$ cat src/rtl/instr_mem_if.sv
// -----------------------------------------------------------------------------
// instr_mem_if
//   Bundles the instruction-memory buses: the fetch-stage read port and the
//   host boot-load port. Signal suffixes (_i/_o) are relative to the memory.
//
//   Fetch read : im_addr_i, im_rd_i -> im_data_o, im_valid_o
//   Host load  : load_start_i, load_valid_i, load_data_i, load_last_i
//                -> load_ready_o, load_done_o, load_err_o, load_count_o
//   Boot       : start_o (one-cycle pulse to the fetch stage)
//
//   slave  : the memory itself
//   master : the fetch stage / host side (used by the testbench)
// -----------------------------------------------------------------------------
interface instr_mem_if #(
    parameter int DATA_WIDTH = 16,
    parameter int ADDR_WIDTH = 8
);
    logic [ADDR_WIDTH-1:0] im_addr_i;
    logic                  im_rd_i;
    logic [DATA_WIDTH-1:0] im_data_o;
    logic                  im_valid_o;

    logic                  load_start_i;
    logic                  load_valid_i;
    logic [DATA_WIDTH-1:0] load_data_i;
    logic                  load_last_i;
    logic                  load_ready_o;
    logic                  load_done_o;
    logic                  load_err_o;
    logic [ADDR_WIDTH:0]   load_count_o;
    logic                  start_o;

    modport slave (
        input  im_addr_i, im_rd_i,
        output im_data_o, im_valid_o,
        input  load_start_i, load_valid_i, load_data_i, load_last_i,
        output load_ready_o, load_done_o, load_err_o, load_count_o, start_o
    );

    modport master (
        output im_addr_i, im_rd_i,
        input  im_data_o, im_valid_o,
        output load_start_i, load_valid_i, load_data_i, load_last_i,
        input  load_ready_o, load_done_o, load_err_o, load_count_o, start_o
    );
endinterface

$ cat src/rtl/instr_mem.sv
// -----------------------------------------------------------------------------
// instr_mem
//   Instruction memory for the 16-bit pipelined processor. The host streams a
//   program in over a valid/ready port; once the load completes, the fetch
//   stage reads it with a registered one-cycle latency. Reads at or beyond
//   the loaded word count return 0 (NOP). A successful load pulses start_o.
//
//   Ports
//     clk    : clock, rising edge
//     rst_n  : asynchronous active-low reset
//     bus    : instr_mem_if.slave (fetch read port + host load port)
// -----------------------------------------------------------------------------
module instr_mem #(
    parameter int DATA_WIDTH = 16,
    parameter int ADDR_WIDTH = 8
) (
    input  logic         clk,
    input  logic         rst_n,
    instr_mem_if.slave   bus
);
    localparam int                  DEPTH    = 1 << ADDR_WIDTH;
    localparam logic [ADDR_WIDTH:0] LAST_IDX = (ADDR_WIDTH + 1)'(DEPTH - 1);
    localparam logic [ADDR_WIDTH:0] ONE      = (ADDR_WIDTH + 1)'(1);

    typedef enum logic [1:0] {
        IDLE  = 2'd0,
        LOAD  = 2'd1,
        READY = 2'd2
    } state_t;

    state_t                r_state;
    state_t                w_next_state;
    logic                  w_load_ready;
    logic                  w_accept;
    logic                  w_at_end;
    logic                  w_rd_hit;

    logic [ADDR_WIDTH:0]   r_count;
    logic                  r_done;
    logic                  r_err;
    logic                  r_start;
    logic [DATA_WIDTH-1:0] r_im_data;
    logic                  r_im_valid;
    logic [DATA_WIDTH-1:0] r_mem [DEPTH];

    // A restart in the same cycle as a valid word wins: the word is dropped.
    assign w_accept = bus.load_valid_i & w_load_ready & ~bus.load_start_i;
    assign w_at_end = (r_count == LAST_IDX);
    // Compare one bit wider so count == DEPTH (after overflow) covers every address.
    assign w_rd_hit = ({1'b0, bus.im_addr_i} < r_count);

    // State register.
    // NOTE: sequential state uses non-blocking (<=) so every flop samples the
    // pre-edge values; blocking here would create order-dependent races.
    always_ff @(posedge clk or negedge rst_n) begin
        if (!rst_n) begin
            r_state <= IDLE;
        end else begin
            r_state <= w_next_state;
        end
    end

    // Next-state logic.
    // NOTE: default assignment first so no path leaves w_next_state unassigned
    // (otherwise a latch is inferred).
    always_comb begin
        w_next_state = r_state;
        case (r_state)
            IDLE: begin
                if (bus.load_start_i) w_next_state = LOAD;
            end
            LOAD: begin
                if (bus.load_start_i)                           w_next_state = LOAD;
                else if (w_accept && (bus.load_last_i || w_at_end)) w_next_state = READY;
            end
            READY: begin
                if (bus.load_start_i) w_next_state = LOAD;
            end
            default: w_next_state = IDLE;
        endcase
    end

    // State-decoded outputs.
    always_comb begin
        w_load_ready = (r_state == LOAD);
    end

    // Load bookkeeping and registered read port.
    always_ff @(posedge clk or negedge rst_n) begin
        if (!rst_n) begin
            r_count    <= '0;
            r_done     <= 1'b0;
            r_err      <= 1'b0;
            r_start    <= 1'b0;
            r_im_data  <= '0;
            r_im_valid <= 1'b0;
        end else begin
            r_start <= 1'b0;

            // load_start_i always (re)enters LOAD, from any state.
            if (bus.load_start_i) begin
                r_count <= '0;
                r_done  <= 1'b0;
                r_err   <= 1'b0;
            end else if (w_accept) begin
                r_count <= r_count + ONE;
                if (bus.load_last_i) begin
                    r_done  <= 1'b1;
                    r_start <= 1'b1;
                end else if (w_at_end) begin
                    r_err <= 1'b1;
                end
            end

            // Fetch only sees data once a load has finished.
            if (r_state == READY) begin
                r_im_valid <= bus.im_rd_i;
                if (bus.im_rd_i) begin
                    r_im_data <= w_rd_hit ? r_mem[bus.im_addr_i] : '0;
                end
            end else begin
                r_im_valid <= 1'b0;
                r_im_data  <= '0;
            end
        end
    end

    // Program storage.
    // NOTE: the array has no reset; r_count gates every read, so stale
    // contents are never visible and the array maps onto plain RAM.
    always_ff @(posedge clk) begin
        if (w_accept) begin
            r_mem[r_count[ADDR_WIDTH-1:0]] <= bus.load_data_i;
        end
    end

    assign bus.load_ready_o = w_load_ready;
    assign bus.load_done_o  = r_done;
    assign bus.load_err_o   = r_err;
    assign bus.load_count_o = r_count;
    assign bus.start_o      = r_start;
    assign bus.im_data_o    = r_im_data;
    assign bus.im_valid_o   = r_im_valid;
endmodule

$ cat src/flat_wrapper.sv
// flat-port wrapper written by rule: the top's interface ports become plain ports
module instr_mem_flat 
#(
    parameter int DATA_WIDTH = 16,
    parameter int ADDR_WIDTH = 8
)
  (clk, rst_n, bus_im_addr_i, bus_im_rd_i, bus_im_data_o, bus_im_valid_o, bus_load_start_i, bus_load_valid_i, bus_load_data_i, bus_load_last_i, bus_load_ready_o, bus_load_done_o, bus_load_err_o, bus_load_count_o, bus_start_o);
  instr_mem_if #(.DATA_WIDTH(DATA_WIDTH), .ADDR_WIDTH(ADDR_WIDTH)) bus_i ();
  input  logic clk;
  input  logic rst_n;
  input wire logic [$bits(bus_i.im_addr_i)-1:0] bus_im_addr_i;
  input wire logic [$bits(bus_i.im_rd_i)-1:0] bus_im_rd_i;
  output wire logic [$bits(bus_i.im_data_o)-1:0] bus_im_data_o;
  output wire logic [$bits(bus_i.im_valid_o)-1:0] bus_im_valid_o;
  input wire logic [$bits(bus_i.load_start_i)-1:0] bus_load_start_i;
  input wire logic [$bits(bus_i.load_valid_i)-1:0] bus_load_valid_i;
  input wire logic [$bits(bus_i.load_data_i)-1:0] bus_load_data_i;
  input wire logic [$bits(bus_i.load_last_i)-1:0] bus_load_last_i;
  output wire logic [$bits(bus_i.load_ready_o)-1:0] bus_load_ready_o;
  output wire logic [$bits(bus_i.load_done_o)-1:0] bus_load_done_o;
  output wire logic [$bits(bus_i.load_err_o)-1:0] bus_load_err_o;
  output wire logic [$bits(bus_i.load_count_o)-1:0] bus_load_count_o;
  output wire logic [$bits(bus_i.start_o)-1:0] bus_start_o;
  assign bus_i.im_addr_i = bus_im_addr_i;
  assign bus_i.im_rd_i = bus_im_rd_i;
  assign bus_im_data_o = bus_i.im_data_o;
  assign bus_im_valid_o = bus_i.im_valid_o;
  assign bus_i.load_start_i = bus_load_start_i;
  assign bus_i.load_valid_i = bus_load_valid_i;
  assign bus_i.load_data_i = bus_load_data_i;
  assign bus_i.load_last_i = bus_load_last_i;
  assign bus_load_ready_o = bus_i.load_ready_o;
  assign bus_load_done_o = bus_i.load_done_o;
  assign bus_load_err_o = bus_i.load_err_o;
  assign bus_load_count_o = bus_i.load_count_o;
  assign bus_start_o = bus_i.start_o;
  instr_mem #(.DATA_WIDTH(DATA_WIDTH), .ADDR_WIDTH(ADDR_WIDTH)) u_core (.clk(clk), .rst_n(rst_n), .bus(bus_i));
endmodule
$ cat config.mk
export PLATFORM = asap7
export DESIGN_NAME = instr_mem_flat
export DESIGN_NICKNAME = d
export VERILOG_FILES = /design/src/rtl/instr_mem_if.sv /design/src/rtl/instr_mem.sv /design/src/flat_wrapper.sv
export SDC_FILE = /design/constraint.sdc
export NUM_CORES = 2
export LEC_CHECK = 0
export BUFFER_PORTS_ARGS = -buffer_cell BUFx2_ASAP7_75t_R
export CAP_MARGIN = 25
export CORE_MARGIN = 1.2
export CORE_UTILIZATION = 25
export CORNER = WC
export DETAILED_ROUTE_END_ITERATION = 8
export PLACE_DENSITY = 0.51
export SYNTH_ARGS = -nofsm -noshare
export SYNTH_HDL_FRONTEND = slang
export SYNTH_SLANG_ARGS = --single-unit
export TNS_END_PERCENT = 30
$ cat constraint.sdc
# times in ps, capacitances in fF
create_clock -name clk -period 720 [get_ports clk]
set_input_delay 144 -clock clk [delete_from_list [all_inputs] [get_ports clk]]
set_output_delay 144 -clock clk [all_outputs]
set_load 5 [all_outputs]
==> reports/qor.txt <==
R2R cell count -> 10
Max FO, Critical Path -> 16
CTS root buf -> BUFx24
Final #Nets -> 20,400
Post-DP HPWL -> 54,900 µm
Worst path arrival time -> 884 ps
Pwr Density -> 3960 mW/mm²
Outcome -> completed
Post-Place Cell Area -> 0.00281 mm²
Postcts setup bufs -> 0
Die area -> 0.0116 mm²
Worst path required time -> 900 ps
Peak Freq -> 1420 MHz
CTS tree -> built
Die Span Y -> 108 µm
Leakage power -> 38,100 nW
Top cell type by total area after synthesis -> DFFHQNx1
Antenna cells -> 0
WL M4 -> 7790 µm
Largest net degree at the start of global routing -> 51
Pins Over Slew Limit -> 0
CTS clock-pin slew for the worst setup and hold paths -> 22 ps
Most frequent cell after synthesis -> AO21x1
Max Clock Skew -> 22.2 ps
Final Setup Violations -> 0
Crit path max-delay cell type -> DFFASRHQNx1
IO Pins -> 60
Clock Path Buffers -> 4
WL M2 -> 34,800 µm
Vias per inst -> 8.57
Asr flop ratio synth -> 0.751%
Core ar. -> 0.0110 mm²
Clock sinks -> 4,127
Post-CTS Hold Buffers -> 21
Port bufs -> 59
First-pass GRT wire length -> 113,000 µm
Max VDD drop -> 0.00271 V
RSZ-0062 raised after global routing -> no
Layout area overhead -> 6.68%
Non-filler cells, final -> 22,100
Share of layout cells above drive strength 1 -> 23.8%
Most used cell, CP -> BUFx2
M3 wire length -> 37,900 µm
Netlist Area Pre-Place -> 0.00276 mm²
Final instance area -> 0.00295 mm²
Synth area leaders -> DFFHQNx1 43%, AO21x1 15%, NOR2x1 13%, BUFx2 4.7%, AOI211x1 3.7%
Most frequent cells after synthesis -> 4,744 x AO21x1, 4,096 x DFFHQNx1, 4,085 x NOR2x1
Drt first pass iters -> 6
Hold Vio Cnt, Final -> 0
DR WL/cell -> 3.70 µm
CP Cell Sequence -> INVx1, AND2x4, AND3x1, BUFx2, AND4x1, BUFx3, AND2x2, BUFx2, NOR2x1, AO21x1
CP endpoint kind -> flip-flop
Syn. warnings -> 1
Post-layout min period -> 704 ps
CP Class -> flip-flop to flip-flop
Hold EP -> u_core.r_mem[48][7]
Worst r2r src -> u_core.r_state[0]
Hold Path Depth -> 3
Sequential share of the synthesized area -> 43.6%
Post-Syn Area per Cell -> 0.134 µm²
Post-CTS sizing -> 0
DRT iter0 DRCs -> 4,838
Chip width -> 108 µm
Relative slew slack -> 9.35%
Final ANT Viol Nets -> 0
Hold wc startpoint -> bus_load_data_i[7]
Drt total wl -> 81,900 µm
Tcrit/Tclk final -> 97.8%
Inst Count DP -> 21,700
Count of state elements after synthesis -> 4,127
Vias in the first global route -> 159,000
Maxcap violations -> 0
Final Power -> 11.7 mW
CP Launch Type -> flip-flop
Class of the worst hold path -> input pin to flip-flop
RR Endpoint -> u_core.r_mem[21][3]
Flop-to-flop setup slack -> 16 ps
Worst slew pin tran -> 290 ps
Total GRT Usage -> 8.10%
H-tree levels -> 4
Initial Utilization -> 25.1%
GR Overflow Total -> 0
# rows -> 388
GP Congestion -> 0.587
Max incr delay on CP -> 106 ps
Synth top area share -> 43.2%
Drt drc -> 0
Min Hold Slack -> 44.3 ps
Prevailing post-synth register cell -> DFFHQNx1
CP top delay family -> simple AND/OR/NAND/NOR gates
CTS Buf Count -> 236
Post-Synthesis Cells -> 20,700
Worst path bufs/invs -> 4
Post-synth cell types -> 39
Worst skew pair latency -> 202 ps
Routed via count -> 190,000
==> per-stage QoR <==
step	utilization [%]	setup TNS [ps]	worst slack [ps]
6_report	26.8	0	15.5
5_1_grt	26.8	0	11.1
3_3_place_gp	25.6	-1951	-140
2_1_floorplan	-	0	92.2
4_1_cts	26.8	0	10.4
3_5_place_dp	25.6	-1913	-133
==> registers in the layout, summed over array words and instances, names as in the netlist <==
register / cells
u_core.bus.im_valid_o: 1
u_core.r_state: 2
u_core.bus.im_data_o: 16
u_core.bus.start_o: 1
u_core.r_mem: 4096
u_core.bus.load_done_o: 1
u_core.bus.load_err_o: 1
u_core.bus.load_count_o: 9
==> worst max-delay path by stage <==
stage                               end                  startpoint  depth (start not counted)
4_1_cts             bus_load_count_o[8]  u_core.bus.load_count_o[8]                          2
6_report            u_core.r_mem[21][3]           u_core.r_state[0]                         10
5_1_grt             u_core.r_mem[58][6]           u_core.r_state[0]                         11
3_3_place_gp    u_core.bus.im_data_o[2]            bus_im_addr_i[0]                         14
3_5_place_dp    u_core.bus.im_data_o[2]            bus_im_addr_i[0]                         14
2_1_floorplan  u_core.bus.im_data_o[10]            bus_im_addr_i[0]                         13
==> routing by layer <==
layer | GRT usage, % | share of wire [%] | up-vias
M6 | 0 | 0.0037 | 0
M7 | 0 | 0 | -
M5 | 0.897 | 1.7 | 2
M2 | 20.4 | 43 | 110000
M4 | 2.13 | 9.5 | 704
M1 | - | - | 69700
M3 | 15.9 | 46 | 9708
==> kinds of logic after synthesis <==
group | after synthesis | share of synthesized area [%]
compound gates | 7354 | 28.4
buf+inv | 2375 | 6.38
flops | 4127 | 43.6
other cells | 1 | 0.00158
simple gates | 6795 | 21.6
==> power breakdown <==
| part | switching [mW] | internal [mW] |
|---|---|---|
| sequential | 0.0497 | 5.45 |
| combinational | 0.619 | 0.435 |
| clock | 1.98 | 3.10 |
| total | 2.65 | 8.98 |
==> cell type report <==
class	count	area [µm²]
clock buffers	395	127
clock inverters	34	6.15
fillers	45600	8060
inverters	228	10.6
multi-input cells	14100	1380
flip-flops and latches	4127	1210
well taps	1556	45.4
tie cells	31	1.36
repair buffers	1605	170
==> worst register-to-register path, stage delays in order, from the launching register on <==
cell	delay, ps
DFFASRHQNx1	106
INVx1	43
AND2x4	47
AND3x1	77
BUFx2	60
AND4x1	51
BUFx3	56
AND2x2	129
BUFx2	61
NOR2x1	20
AO21x1	34
==> placed cells by master, fill, tap and decap left out, types with 592 or more instances in the layout <==
cell type and instances:
NOR2x1 4085, NAND2x1 664, DFFHQNx1 4096, AND2x2 647
AOI211x1 592, OR2x2 1096, OA211x2 698, AO21x1 4744
BUFx2 679, OAI21x1 631
(Power assumes the default switching activity.)
